$ cat config.mk
export PLATFORM = ihp-sg13g2
export DESIGN_NAME = cpu_controller
export DESIGN_NICKNAME = d
export VERILOG_FILES = /design/src/rtl/cpu_controller_pkg.sv /design/src/rtl/cpu_controller_dec.sv /design/src/rtl/cpu_controller.sv
export SDC_FILE = /design/constraint.sdc
export NUM_CORES = 1
export LEC_CHECK = 0
export BUFFER_PORTS_ARGS = -buffer_cell sg13g2_buf_4
export CAP_MARGIN = 10
export CORE_MARGIN = 17
export CORE_UTILIZATION = 44
export CTS_CLUSTER_DIAMETER = 50
export DETAILED_ROUTE_END_ITERATION = 10
export PLACE_DENSITY_LB_ADDON = 0.12
export SLEW_MARGIN = 20
export SYNTH_ARGS = -nofsm -noshare
export SYNTH_HDL_FRONTEND = slang
export SYNTH_SLANG_ARGS = --single-unit
$ cat constraint.sdc
create_clock -name clk -period 1.2 [get_ports clk]
set_clock_uncertainty 0.15 [all_clocks]
set_input_delay 0.12 -clock clk [delete_from_list [all_inputs] [get_ports clk]]
set_output_delay 0.12 -clock clk [all_outputs]
set_load 0.03 [all_outputs]
$ cat src/rtl/cpu_controller_pkg.sv
// Shared definitions for the instruction controller: instruction field codes,
// FSM state encoding, datapath control codes and the control-bundle type.
package cpu_controller_pkg;

    localparam logic [2:0] OPC_MOV = 3'b110;
    localparam logic [2:0] OPC_ALU = 3'b101;

    localparam logic [1:0] OP_MOV_REG = 2'b00;
    localparam logic [1:0] OP_MOV_IMM = 2'b10;
    localparam logic [1:0] OP_ADD     = 2'b00;
    localparam logic [1:0] OP_CMP     = 2'b01;
    localparam logic [1:0] OP_AND     = 2'b10;
    localparam logic [1:0] OP_MVN     = 2'b11;

    localparam logic [1:0] VSEL_MDATA  = 2'b00;
    localparam logic [1:0] VSEL_SXIMM8 = 2'b01;
    localparam logic [1:0] VSEL_PC     = 2'b10;
    localparam logic [1:0] VSEL_C      = 2'b11;

    localparam logic [1:0] ALU_ADD  = 2'b00;
    localparam logic [1:0] ALU_SUB  = 2'b01;
    localparam logic [1:0] ALU_AND  = 2'b10;
    localparam logic [1:0] ALU_NOTB = 2'b11;

    localparam logic [1:0] SH_NONE = 2'b00;
    localparam logic [1:0] SH_LSL1 = 2'b01;
    localparam logic [1:0] SH_LSR1 = 2'b10;
    localparam logic [1:0] SH_ASR1 = 2'b11;

    typedef enum logic [2:0] {
        S_WAIT      = 3'd0,
        S_DECODE    = 3'd1,
        S_GET_A     = 3'd2,
        S_GET_B     = 3'd3,
        S_COMPUTE   = 3'd4,
        S_WRITE_REG = 3'd5,
        S_WRITE_IMM = 3'd6
    } state_e;

    typedef enum logic [2:0] {
        K_MOV_IMM,
        K_MOV_REG,
        K_ADD,
        K_CMP,
        K_AND,
        K_MVN,
        K_UNDEF
    } kind_e;

    typedef struct packed {
        logic [2:0] readnum;
        logic [2:0] writenum;
        logic       write;
        logic [1:0] vsel;
        logic       loada;
        logic       loadb;
        logic       loadc;
        logic       loads;
        logic       asel;
        logic       bsel;
        logic [1:0] shift;
        logic [1:0] aluop;
    } ctrl_t;

    function automatic kind_e classify(input logic [2:0] opcode, input logic [1:0] op);
        kind_e k;
        k = K_UNDEF;
        if (opcode == OPC_MOV) begin
            if (op == OP_MOV_IMM)      k = K_MOV_IMM;
            else if (op == OP_MOV_REG) k = K_MOV_REG;
        end else if (opcode == OPC_ALU) begin
            case (op)
                OP_ADD:  k = K_ADD;
                OP_CMP:  k = K_CMP;
                OP_AND:  k = K_AND;
                default: k = K_MVN;
            endcase
        end
        return k;
    endfunction

endpackage

$ cat src/rtl/cpu_controller_dec.sv
// Combinational instruction field splitter with sign-extended immediates.
module instr_dec
    import cpu_controller_pkg::*;
(
    input  logic [15:0] ir_i,
    output logic [2:0]  opcode_o,
    output logic [1:0]  op_o,
    output logic [2:0]  rn_o,
    output logic [2:0]  rd_o,
    output logic [1:0]  sh_o,
    output logic [2:0]  rm_o,
    output logic [15:0] sximm8_o,
    output logic [15:0] sximm5_o
);

    always_comb begin
        opcode_o = ir_i[15:13];
        op_o     = ir_i[12:11];
        rn_o     = ir_i[10:8];
        rd_o     = ir_i[7:5];
        sh_o     = ir_i[4:3];
        rm_o     = ir_i[2:0];
        sximm8_o = {{8{ir_i[7]}}, ir_i[7:0]};
        sximm5_o = {{11{ir_i[4]}}, ir_i[4:0]};
    end

endmodule

$ cat src/rtl/cpu_controller.sv
// Instruction register plus Moore control FSM sequencing the register/ALU
// datapath one instruction at a time; all control outputs are registered.
module cpu_controller
    import cpu_controller_pkg::*;
(
    input  logic        clk,
    input  logic        reset,
    input  logic        s,
    input  logic        load,
    input  logic [15:0] in,
    output logic        w,
    output logic [2:0]  readnum,
    output logic [2:0]  writenum,
    output logic        write,
    output logic [1:0]  vsel,
    output logic        loada,
    output logic        loadb,
    output logic        loadc,
    output logic        loads,
    output logic        asel,
    output logic        bsel,
    output logic [1:0]  shift,
    output logic [1:0]  ALUop,
    output logic [15:0] sximm8,
    output logic [15:0] sximm5
);

    logic [15:0] ir_q;
    state_e      state_q, state_d;
    ctrl_t       ctrl_q, ctrl_d;
    logic        w_q;

    logic [2:0]  opcode, rn, rd, rm;
    logic [1:0]  op, sh;
    kind_e       kind;

    instr_dec u_dec (
        .ir_i     (ir_q),
        .opcode_o (opcode),
        .op_o     (op),
        .rn_o     (rn),
        .rd_o     (rd),
        .sh_o     (sh),
        .rm_o     (rm),
        .sximm8_o (sximm8),
        .sximm5_o (sximm5)
    );

    assign kind = classify(opcode, op);

    always_ff @(posedge clk or posedge reset) begin
        if (reset) begin
            ir_q <= '0;
        end else if (load && state_q == S_WAIT) begin
            ir_q <= in;
        end
    end

    always_comb begin
        state_d = S_WAIT;
        case (state_q)
            S_WAIT:   state_d = s ? S_DECODE : S_WAIT;
            S_DECODE: begin
                case (kind)
                    K_MOV_IMM:           state_d = S_WRITE_IMM;
                    K_MOV_REG, K_MVN:    state_d = S_GET_B;
                    K_ADD, K_CMP, K_AND: state_d = S_GET_A;
                    default:             state_d = S_WAIT;
                endcase
            end
            S_GET_A:   state_d = S_GET_B;
            S_GET_B:   state_d = S_COMPUTE;
            S_COMPUTE: state_d = (kind == K_CMP) ? S_WAIT : S_WRITE_REG;
            default:   state_d = S_WAIT;
        endcase
    end

    // Outputs are computed for the state being entered so they appear registered
    // in that state; IR only changes in WAIT, so the fields are stable by then.
    always_comb begin
        ctrl_d = '0;
        case (state_d)
            S_GET_A: begin
                ctrl_d.readnum = rn;
                ctrl_d.loada   = 1'b1;
            end
            S_GET_B: begin
                ctrl_d.readnum = rm;
                ctrl_d.loadb   = 1'b1;
            end
            S_COMPUTE: begin
                ctrl_d.shift = sh;
                ctrl_d.bsel  = 1'b0;
                case (kind)
                    K_MOV_REG: begin
                        ctrl_d.asel  = 1'b1;
                        ctrl_d.aluop = ALU_ADD;
                        ctrl_d.loadc = 1'b1;
                    end
                    K_MVN: begin
                        ctrl_d.asel  = 1'b1;
                        ctrl_d.aluop = ALU_NOTB;
                        ctrl_d.loadc = 1'b1;
                    end
                    K_AND: begin
                        ctrl_d.aluop = ALU_AND;
                        ctrl_d.loadc = 1'b1;
                    end
                    K_CMP: begin
                        ctrl_d.aluop = ALU_SUB;
                        ctrl_d.loads = 1'b1;
                    end
                    default: begin
                        ctrl_d.aluop = ALU_ADD;
                        ctrl_d.loadc = 1'b1;
                    end
                endcase
            end
            S_WRITE_REG: begin
                ctrl_d.writenum = rd;
                ctrl_d.vsel     = VSEL_C;
                ctrl_d.write    = 1'b1;
            end
            S_WRITE_IMM: begin
                ctrl_d.writenum = rn;
                ctrl_d.vsel     = VSEL_SXIMM8;
                ctrl_d.write    = 1'b1;
            end
            default: ctrl_d = '0;
        endcase
    end

    always_ff @(posedge clk or posedge reset) begin
        if (reset) begin
            state_q <= S_WAIT;
            ctrl_q  <= '0;
            w_q     <= 1'b1;
        end else begin
            state_q <= state_d;
            ctrl_q  <= ctrl_d;
            w_q     <= (state_d == S_WAIT);
        end
    end

    assign w        = w_q;
    assign readnum  = ctrl_q.readnum;
    assign writenum = ctrl_q.writenum;
    assign write    = ctrl_q.write;
    assign vsel     = ctrl_q.vsel;
    assign loada    = ctrl_q.loada;
    assign loadb    = ctrl_q.loadb;
    assign loadc    = ctrl_q.loadc;
    assign loads    = ctrl_q.loads;
    assign asel     = ctrl_q.asel;
    assign bsel     = ctrl_q.bsel;
    assign shift    = ctrl_q.shift;
    assign ALUop    = ctrl_q.aluop;

endmodule

# == After elaboration in Yosys (flattened, before gate mapping) ==
# Index checks and enable logic that the tools add are counted.
# totals
romBits,0
ff_bits,39
mem_count,0
ramBits,0
in_bits,20
word_cells,58
out_inout_bits,52
latchBits,0
# classes
n_div,0
n_bitwise,0
n_lt_le_gt_ge,0
n_mul,0
n_reduce_logical,7
eq_ne,18
muxes,18
shift,0
n_addsub,0
# op_table
cell,count
$eq 3x3->1 const B,8
$eq 3x2->1 const B,6
$pmux 3 s3,2
$mux 3,5
$pmux 3 s5,1
$pmux 6 s2,1
$logic_not 3->1,3
$mux 8,1
$eq 3x1->1 const B,2
$mux 1,6
$pmux 2 s3,1
$pmux 3 s2,1
$reduce_or 3->1,1
$eq 2x1->1 const B,1
$eq 2x2->1 const B,1
$logic_not 2->1,1
$reduce_or 2->1,1
$logic_and 1x1->1,1

# == Logic depth before layout (Yosys ltp) ==
# Gate-level depths: netlist of run 1.
# logic_depth
ltp_word,10
depth_mapped,6
ltp_nobuf,5

# == Hierarchy ==
# A second synthesis of run 1 with hierarchy kept.
# hier_totals
cells_unflattened,170
area_unflattened_um2,3088.0
# modules_own_cells
mod,area_each_um2,n_inst,cells_each
cpu_controller,2739.6,1,122
instr_dec,348.4,1,48

# == Worst setup path after synthesis of run 1 ==
# OpenSTA, ideal clock, no wires.
# synth_timing
kind,register to register
startpoint,register ir_q[13]
endpoint,"register ctrl_q, in the netlist readnum[0]"
period_less_slack_ns,1.195
path_buffers,0
setup_time_ns,0.135
stages_incl_launch_ff,6
required_ns,0.915
arrival_ns,0.910
slack_ns,0.005
path_cell_list,dfrbpq_1 -> nor2b_2 -> nand4_1 -> a21oi_2 -> nand4_1 -> o21ai_1
# synth_rtl
element,line,rtl
"start, declared",cpu_controller.sv:28,logic [15:0] ir_q;
"start signal, assigned",cpu_controller.sv:55,ir_q <= in;
"end signal, assigned",cpu_controller.sv:140,ctrl_q <= ctrl_d;
"end, declared",cpu_controller.sv:30,"ctrl_t ctrl_q, ctrl_d;"

# == Final worst setup path of run 1 ==
# layout_timing
startpoint,register ir_q[13]
endpoint,register w_q (netlist: w)
# layout_between
elab_chain_len,8
word_cells_on_any_way,16
cone_classes,7 x eq/ne; 5 x mux; 4 x reduce/logical
# layout_rtl
element,line,rtl
$eq 3x3->1,cpu_controller_pkg.sv:71,end else if (opcode == OPC_ALU) begin
$mux 3,cpu_controller_pkg.sv:71,
$mux 3 (*),cpu_controller_pkg.sv:68,if (opcode == OPC_MOV) begin
$eq 3x2->1 (tied with other cells),"cpu_controller.sv:64, cpu_controller.sv:73",
$reduce_or 3->1 or $reduce_or 2->1 (tied branches),--,
$pmux 3 s3,cpu_controller.sv:64,case (kind)
$pmux 3 s5 (*),cpu_controller.sv:61,case (state_q)
named net state_d[0],cpu_controller.sv:29,"state_e state_q, state_d;"
$logic_not 3->1 (*),cpu_controller.sv:141,w_q <= (state_d == S_WAIT);
"end signal, assigned",cpu_controller.sv:141,
"end, declared",cpu_controller.sv:31,logic w_q;
# The timed path passes the listed nets; every way through them passes the cells marked *.
# A chain may end at the register's enable or synchronous reset.

==> flow_summary.json, run 1 <==
{
  "grt_pass1_vias": 1312,
  "clock_latency_ps": 220,
  "setup_viol": 5,
  "route.metal4.wl_um": 287,
  "wl_mm": 6.00,
  "vdd_ir_drop_max_mv": 10.8,
  "cts.sink_count": 37,
  "cap_viol_max_count": 0,
  "critical_path.endpoint_type": "flop",
  "hold_path.class": "primary input to async pin",
  "r2r_cells": 6,
  "crit_path_max_incr_delay_ps": 200,
  "slowest_stage": "nand4_1",
  "power.leakage_nw": 172,
  "die_w_um": 116,
  "tightest_slew_ps": 306,
  "layout_setup_ws_ps": -39.3,
  "cts_tree": "built",
  "syn2layout_area_growth_pct": 47.3,
  "core.rowCount": 21,
  "drv_fanout": 0,
  "wl_metal3_mm": 2.58,
  "timing.final.crit_share_pct": 103,
  "via_per_inst": 5.22,
  "required_ps": 1150,
  "ys_warn_count": 1,
  "dp_cells": 202,
  "grt_overflow_total": 0,
  "place.gp.congestion": 0.558,
  "core_sq_um": 6480,
  "vias": 1273,
  "clk_pin_slew_ps": 50,
  "num_tap_cells": 0,
  "utilization_pct": 67.5,
  "first_pass_iters": 4,
  "rsz0062_at_grt": "yes",
  "regToRegEndpoint": "w$_DFF_PP1_",
  "final_cells": 244,
  "n_fill_cell": 307,
  "synth-seq-cells": 37,
  "drt_iter0_drc": 47,
  "portBuffers": 70,
  "crit_path_end": "w$_DFF_PP1_",
  "highest_layer": "Metal4",
  "syn_inst": 155,
  "post-dp-hpwl_mm": 4.57,
  "cts_buffer_depth": 2,
  "start_util_pct": 45.9,
  "drive_above_1_share_pct": 41.0,
  "drc": 0,
  "fin_nets": 263,
  "place_ws_ps": -96.0,
  "cts-htree-levels": 3,
  "max_slew_margin_pct": 87.8,
  "antenna_cells": 0,
  "grt.total_usage_pct": 6.23,
  "num_io_pins": 72,
  "syn_nets": 175,
  "wire_per_inst_um": 24.6,
  "synth_cell_type_count": 28,
  "worst_setup_path_start_kind": "flop",
  "crit_fanout": 4,
  "final.min_clock_period_ps": 1240,
  "grt_max_degree": 9,
  "cts_buffers": 9,
  "final_max_slew_viol_count": 0,
  "fmax_mhz": 807,
  "die_y_um": 116,
  "rr_startpoint": "ir_q[13]$_DFFE_PP0P_",
  "synth-seq-area-share_pct": 61.0,
  "grt_pass1_wl_mm": 9.07,
  "violations": "setup timing",
  "timing.hold.ws_ps": 50.9,
  "cts-root-buf": "buf_4",
  "metal2Wirelength_mm": 3.14,
  "antenna_found_initial": 0,
  "synth_area_sq_um": 2970,
  "die_area_sq_um": 13500,
  "ant_nets": 0,
  "avgSynthCellArea_sq_um": 19.2,
  "crit_type": "flop to flop",
  "arrival_ps": 1190,
  "rrSetupSlack_ps": -40,
  "powerDensity_nw_per_um2": 1260,
  "report.final.hold_viol_count": 0,
  "crit_start": "ir_q[13]$_DFFE_PP0P_",
  "status": "complete, but fails checks",
  "path_cells": "nor2b_2 > nand4_1 > a21oi_2 > buf_1 > nand2_2 > or4_1"
}
## routing by layer
metal	global-route usage (%)	vias up
Metal5	0	-
Metal4	0.247	0
Metal3	9.18	47
Metal2	16.5	546
Metal1	-	680
## report_power, final
group | switching (mW) | internal [mW] | total, mW
logic | 1.26 | 1.18 | 2.44
registers | 0.233 | 2.30 | 2.54
clock network | 0.268 | 0.282 | 0.550
## layout make-up
type	instances	area [sq um]	area share, %
Clock buffer	9	131	2.99
Clock inverter	3	16.3	0.373
Inverter	12	68.9	1.58
Multi-Input combinational cell	67	809	18.5
Sequential cell	37	1820	41.6
Tie cell	1	7.26	0.166
Timing Repair Buffer	115	1520	34.8
## cells in the final DEF, fill, tap and decap left out, types with 3 or more instances in the layout
master         Yosys  routed
dlygate4sd3_1      0      16
nand2b_1           4       4
a22oi_1            4       4
buf_2              2       7
nand3b_1           4       4
nor3_1             3       3
buf_1             36      20
nor2_1             5       5
o21ai_1            4       4
dfrbpq_2           0       3
dfrbpq_1          37      34
and2_1             8       7
buf_4              0      80
mux2_1            16      16
inv_1             11      13
## worst min path at each step
stage	slack (ps)	to	from
after floorplan	100	ir_q[0]$_DFFE_PP0P_	in[0]
final	50	readnum[2]$_DFF_PP0_	reset
after global routing	50	readnum[2]$_DFF_PP0_	reset
after global placement	150	shift[0]$_DFF_PP0_	ir_q[3]$_DFFE_PP0P_
after detailed placement	160	shift[0]$_DFF_PP0_	ir_q[3]$_DFFE_PP0P_
after CTS	50	readnum[2]$_DFF_PP0_	reset
## cell families after synthesis
group / synth area share, %
AOI/OAI and AO/OA: 3.97
DFF: 61.0
muxes: 9.77
other: 0.244
buffers and inverters: 11.7
and+or+nand+nor: 13.3
## metrics by stage
| stage | TNS [ps] | instance area, sq um | power, mW |
|---|---|---|---|
| after floorplan | 0 | 2970 | 3.95 |
| after global placement | -80.1 | 3840 | 4.79 |
| after CTS | -17.5 | 4280 | 5.45 |
| final | -137 | 4370 | 5.52 |
| after global routing | -758 | 4370 | 5.78 |
| after detailed placement | -470 | 3840 | 4.83 |
## worst max-delay path, delay by kind of cell (launching register included)
family	cells	cell delay [ps]
flops	1	190
simple gates	4	560
compound gates	1	110
buf+inv	1	100
## flip-flops by register name (all words and copies together), names as in the netlist, 2 cells and up
register,cells
ALUop,2
ir_q,16
readnum,3
shift,2
state_q,3
vsel,2
writenum,3
## synthesized netlist by cell type
cell type   n  area share [%]
nor2b_1     2            0.61
inv_2       1            0.24
or4_1       1            0.49
or3_1       1            0.43
nand2_1     3            0.73
nand2b_1    4             1.2
a21oi_1     1            0.31
nand2b_2    1            0.49
inv_1      11             2.0
a221oi_1    1            0.49
o21ai_1     4             1.2
buf_2       2            0.61
a21oi_2     1            0.49
a22oi_1     4             1.5
nand3b_1    4             1.7
or2_1       1            0.31
buf_1      36             8.8
nor2b_2     2            0.86
and2_1      8             2.4
dfrbpq_1   37              61
nor3_1      3            0.92
tielo       1            0.24
nand2_2     1            0.37
and3_1      1            0.43
nor2_1      5             1.2
mux2_1     16             9.8
nand4_1     2            0.73
nor4_1      1            0.37
## what timing repair did
| action | 4_1_cts | 5_1_grt |
|---|---|---|
| hold buffers | 16 | 0 |
| gates cloned | 0 | 0 |
| endpoints found under the setup margin | 9 | 19 |
| pin swaps | 3 | 7 |
| resized for setup | 2 | 10 |
| hold endpoints to repair | 16 | 0 |
| setup buffers | 4 | 10 |
Power figures use the tool's default switching activity.
==> run 2: changes to the inputs <==
--- a/config.mk
+++ b/config.mk
@@ -8,7 +8,7 @@
 export BUFFER_PORTS_ARGS = -buffer_cell sg13g2_buf_4
 export CAP_MARGIN = 10
 export CORE_MARGIN = 17
-export CORE_UTILIZATION = 44
+export CORE_UTILIZATION = 40
 export CTS_CLUSTER_DIAMETER = 50
 export DETAILED_ROUTE_END_ITERATION = 10
 export PLACE_DENSITY_LB_ADDON = 0.12
==> flow_summary.json, run 2 (synthesized netlist as in run 1, its figures left out) <==
{
  "die_area_sq_um": 14400,
  "clock_latency_ps": 220,
  "cap_viol_max_count": 0,
  "grt_max_degree": 9,
  "worst_setup_path_start_kind": "flop",
  "cts_buffers": 9,
  "max_slew_margin_pct": 91.2,
  "via_per_inst": 4.98,
  "largest_reg_flops": 16,
  "syn2layout_area_growth_pct": 46.8,
  "critical_path.endpoint_type": "flop",
  "grt_pass1_wl_mm": 9.46,
  "report.final.hold_viol_count": 0,
  "highest_layer": "Metal4",
  "core_sq_um": 7110,
  "die_y_um": 120,
  "drive_above_1_share_pct": 38.1,
  "grt_pass1_vias": 1380,
  "crit_fanout": 4,
  "clk_pin_slew_ps": 40,
  "hold_path.class": "primary input to flop",
  "final_max_slew_viol_count": 0,
  "fin_tns_setup_ps": -13.4,
  "metal2Wirelength_mm": 3.42,
  "status": "complete, but fails checks",
  "wl_metal3_mm": 2.60,
  "place_ws_ps": -67.3,
  "cts-htree-levels": 3,
  "cts-root-buf": "buf_4",
  "power.leakage_nw": 207,
  "fin_nets": 263,
  "cts_tree": "built",
  "wire_per_inst_um": 24.9,
  "num_tap_cells": 0,
  "num_io_pins": 72,
  "n_fill_cell": 374,
  "drc": 0,
  "vias": 1216,
  "antenna_found_initial": 0,
  "powerDensity_nw_per_um2": 1260,
  "seqCellArea_sq_um": 1820,
  "layout_setup_ws_ps": -13.4,
  "grt_overflow_total": 0,
  "place.gp.congestion": 0.536,
  "post-dp-hpwl_mm": 4.82,
  "die_w_um": 120,
  "timing.hold.ws_ps": 118,
  "timing.final.crit_share_pct": 101,
  "fmax_mhz": 824,
  "setup_viol": 1,
  "drv_fanout": 0,
  "final.min_clock_period_ps": 1210,
  "ant_nets": 0,
  "portBuffers": 70,
  "cts.sink_count": 37,
  "cts_buffer_depth": 2,
  "wl_mm": 6.08,
  "grt.total_usage_pct": 6.15,
  "power_mw": 5.49,
  "crit_type": "flop to flop",
  "required_ps": 1140,
  "drt_iter0_drc": 45,
  "regMostFlops": "ir_q",
  "first_pass_iters": 4,
  "vdd_ir_drop_max_mv": 9.28,
  "arrival_ps": 1150,
  "start_util_pct": 41.8,
  "final_common_cell": "buf_4",
  "final_cell_mix": "80 x buf_4, 35 x dfrbpq_1, 24 x buf_1",
  "multiInputGateArea_sq_um": 806,
  "violations": "setup timing",
  "route.metal4.wl_um": 61,
  "rsz0062_at_grt": "yes",
  "antenna_cells": 0,
  "tightest_slew_ps": 221,
  "core.rowCount": 22
}
==> run 2: changes by cell type in the layout (fill, tap and decap cells not counted) <==
| cell | delta |
|---|---|
| nand2_2 | -1 |
| buf_1 | +4 |
| nand2_1 | +1 |
| inv_2 | -1 |
| buf_2 | -4 |
| dfrbpq_2 | -1 |
| inv_1 | +1 |
| dfrbpq_1 | +1 |
==> run 2: worst max-delay path, stage by stage, from the launching register on <==
cell	delay, ps
dfrbpq_1	180
buf_1	90
nor2b_2	60
nand2b_1	80
a221oi_1	180
nand4_1	130
buf_2	120
o21ai_1	90
==> run 2: worst paths after layout <==
path / start / endpoint / slack (ps) / cells past startpoint
worst max-delay path: ir_q[13]$_DFFE_PP0P_ / readnum[0]$_DFF_PP0_ / -10 / 7
worst min-delay path: s / state_q[0]$_DFF_PP0_ / 120 / 6
worst max register to register: ir_q[13]$_DFFE_PP0P_ / readnum[0]$_DFF_PP0_ / -10 / 7
worst min register to register: ir_q[3]$_DFFE_PP0P_ / shift[0]$_DFF_PP0_ / 160 / 1
max in group asynchronous: reset / ALUop[1]$_DFF_PP0_ / 530 / 3
min in group asynchronous: reset / ir_q[14]$_DFFE_PP0P_ / 180 / 3
==> run 2: final cells by class <==
| type | count | area share, % |
|---|---|---|
| Tie cell | 1 | 0.166 |
| Multi-Input combinational cell | 67 | 18.5 |
| Sequential cell | 37 | 41.7 |
| Clock inverter | 3 | 0.375 |
| Timing Repair Buffer | 115 | 34.8 |
| Clock buffer | 9 | 3.00 |
| Inverter | 12 | 1.54 |
==> run 2: power breakdown <==
group          switching, mW  internal (mW)
Sequential             0.244           2.30
Combinational           1.23           1.17
Clock                  0.267          0.282
Total                   1.74           3.75
==> run 2: repair_timing <==
action,CTS,global route
setup endpoints to repair,6,21
gates resized for setup,1,4
pin swaps,3,5
hold endpoints to repair,16,0
setup buffers,5,3
hold buffers,16,0
==> run 2: routing by layer <==
| layer | GRT usage, % | vias up |
|---|---|---|
| Metal1 | - | 684 |
| Metal4 | 0 | 0 |
| Metal2 | 16.3 | 524 |
| Metal5 | 0 | - |
| Metal3 | 9.16 | 8 |
==> run 2: stage by stage <==
stage	cell area (sq um)	util, %	instances
2_1_floorplan	2970	-	155
3_3_place_gp	3880	54.6	208
3_5_place_dp	3880	54.6	208
4_1_cts	4320	60.9	241
5_1_grt	4360	61.4	244
6_report	4360	61.4	244
==> run 3: changes to the inputs <==
--- a/config.mk
+++ b/config.mk
@@ -5,11 +5,12 @@
 export SDC_FILE = /design/constraint.sdc
 export NUM_CORES = 1
 export LEC_CHECK = 0
+export ABC_AREA = 1
 export BUFFER_PORTS_ARGS = -buffer_cell sg13g2_buf_4
 export CAP_MARGIN = 10
 export CORE_MARGIN = 17
 export CORE_UTILIZATION = 40
-export CTS_CLUSTER_DIAMETER = 50
+export CTS_CLUSTER_DIAMETER = 30
 export DETAILED_ROUTE_END_ITERATION = 10
 export PLACE_DENSITY_LB_ADDON = 0.12
 export SLEW_MARGIN = 20
==> flow_summary.json, run 3 <==
{
  "status": "complete, but fails checks",
  "violations": "setup timing",
  "num_tap_cells": 0,
  "rsz0062_at_grt": "yes",
  "yosys.area.top_type": "dfrbpq_1",
  "wl_mm": 5.99,
  "place_area_sq_um": 3830,
  "syn2layout_area_growth_pct": 46.8,
  "wire_per_inst_um": 24.1,
  "core.rowCount": 22,
  "die_y_um": 120,
  "drc": 0,
  "layout_setup_ws_ps": -10.0,
  "die_w_um": 120,
  "fin_tns_setup_ps": -16.5,
  "ant_nets": 0,
  "tightest_slew_ps": 239,
  "synth_area_leaders": "dfrbpq_1 62%, buf_1 9.1%, mux2_1 6.2%",
  "synth_area_sq_um": 2940,
  "powerDensity_nw_per_um2": 1260,
  "portBuffers": 70,
  "drt_iter0_drc": 53,
  "required_ps": 1150,
  "setup_viol": 3,
  "crit_type": "flop to flop",
  "fmax_mhz": 826,
  "start_util_pct": 41.6,
  "grt_overflow_total": 0,
  "yosys.area_share.simple_pct": 15.3,
  "regMostFlops": "ir_q",
  "grt.total_usage_pct": 5.97,
  "largest_reg_flops": 16,
  "cts-htree-levels": 3,
  "avgSynthCellArea_sq_um": 17.7,
  "synth_mux_area_share_pct": 6.18,
  "antenna_found_initial": 0,
  "syn_nets": 186,
  "report.final.hold_viol_count": 0,
  "synth-seq-area-share_pct": 61.7,
  "synth.top_cells.by_count": "37 x buf_1, 37 x dfrbpq_1, 18 x inv_1, 14 x nand2_1, 10 x mux2_1",
  "worst_setup_path_start_kind": "flop",
  "drive_above_1_share_pct": 39.9,
  "final_common_cell": "buf_4",
  "final.min_clock_period_ps": 1210,
  "cts_tree": "built",
  "synthXorXnorAreaFrac_pct": 0,
  "first_pass_iters": 4,
  "synth_cell_type_count": 21,
  "grt_pass1_wl_mm": 9.25,
  "fin_nets": 267,
  "synth_top_cell_area_share_pct": 61.7,
  "grt_pass1_vias": 1338,
  "vdd_ir_drop_max_mv": 12.3,
  "clock_latency_ps": 220,
  "synth_comb_area_leader": "simple AND/OR/NAND/NOR gates",
  "final_cell_mix": "80 x buf_4, 34 x dfrbpq_1, 21 x inv_1",
  "final_area_sq_um": 4310,
  "arrival_ps": 1160,
  "drv_fanout": 0,
  "cap_viol_max_count": 0,
  "post-dp-hpwl_mm": 4.78,
  "cts_buffer_depth": 2,
  "synth-seq-cells": 37,
  "hold_path.class": "primary input to flop",
  "syn_inst": 166,
  "num_io_pins": 72,
  "synthFlopType": "dfrbpq_1",
  "utilization_pct": 61.0,
  "ys_warn_count": 1,
  "cts.sink_count": 37,
  "place.gp.congestion": 0.523,
  "synth_compound_area_share_pct": 3.71,
  "cts_buffers": 9,
  "cts-root-buf": "buf_4",
  "max_slew_margin_pct": 90.5,
  "final_max_slew_viol_count": 0,
  "grt_max_degree": 9,
  "power_mw": 5.43,
  "power.leakage_nw": 212,
  "clk_pin_slew_ps": 40,
  "vias": 1255,
  "timing.final.crit_share_pct": 101,
  "critical_path.endpoint_type": "flop",
  "core_sq_um": 7070,
  "crit_fanout": 6,
  "via_per_inst": 5.06,
  "antenna_cells": 0,
  "die_area_sq_um": 14300
}
run 3: cell count changes in the layout (fill, tap and decap cells not counted), sizes merged, moves of 4 or more:
cell,change
a21oi,+7
mux2,-6
nand2,+14
and2,-7
nand2b,-5
a22oi,-4
inv,+7
buf,-8
nor2,+4
run 3: area by class of cell:
class | instances | area, sq um
Clock buffer | 9 | 131
Tie cell | 1 | 7.26
Inverter | 19 | 109
Clock inverter | 3 | 16.3
Sequential cell | 37 | 1820
Multi-Input combinational cell | 72 | 751
Fill cell | 354 | 2760
Timing Repair Buffer | 107 | 1480
run 3: through the flow:
step	hold slack [ps]	setup WS [ps]	instances
floorplan	84.1	75.8	166
detailed placement	150	-4.11	215
global placement	145	28.9	215
finish	118	-10.0	248
CTS	125	7.19	246
global route	142	-92.2	248
run 3: cells by family after synthesis:
kind of cell    after synthesis
other cells                   1
buf+inv                      56
mux                          10
simple gates                 50
compound gates               12
flops                        37
run 3: routing by layer:
metal | GRT usage [%] | wire, um | up-vias | part of all wire, %
Metal1 | - | - | 688 | -
Metal2 | 15.7 | 3430 | 550 | 57
Metal3 | 9.02 | 2500 | 17 | 42
Metal4 | 0 | 58 | 0 | 0.97
Metal5 | 0 | 0 | - | 0
run 3: power breakdown:
part	internal [mW]	total [mW]	switching, mW
Combinational	1.07	2.35	1.28
Clock	0.282	0.545	0.263
Sequential	2.31	2.54	0.222
Total	3.66	5.43	1.76
run 3: critical path, cell delays in order, from the launching register on:
cell      delay (ps)
dfrbpq_2         200
inv_4             30
nor2b_2          110
nand3_1          100
buf_4            110
nand2_2           40
nand2_2           60
nor2_2           110
nand4_1          140
nand2_1           50
run 3: final timing paths:
path	startpoint	endpoint	slack, ps	depth (start not counted)
max	ir_q[14]$_DFFE_PP0P_	readnum[0]$_DFF_PP0_	-10	9
min	load	ir_q[12]$_DFFE_PP0P_	120	5
max in group asynchronous	reset	ir_q[9]$_DFFE_PP0P_	510	3
max reg2reg	ir_q[14]$_DFFE_PP0P_	readnum[0]$_DFF_PP0_	-10	9
min in group asynchronous	reset	loadb$_DFF_PP0_	140	2
min reg2reg	ir_q[3]$_DFFE_PP0P_	shift[0]$_DFF_PP0_	170	1
run 3: timing repair:
action | in CTS | in global routing
pin swaps | 0 | 1
setup buffers | 3 | 2
hold endpoints to repair | 16 | 0
endpoints found under the setup margin | 4 | 16
cloned | 0 | 0
gates resized for setup | 0 | 7
hold buffers | 16 | 0
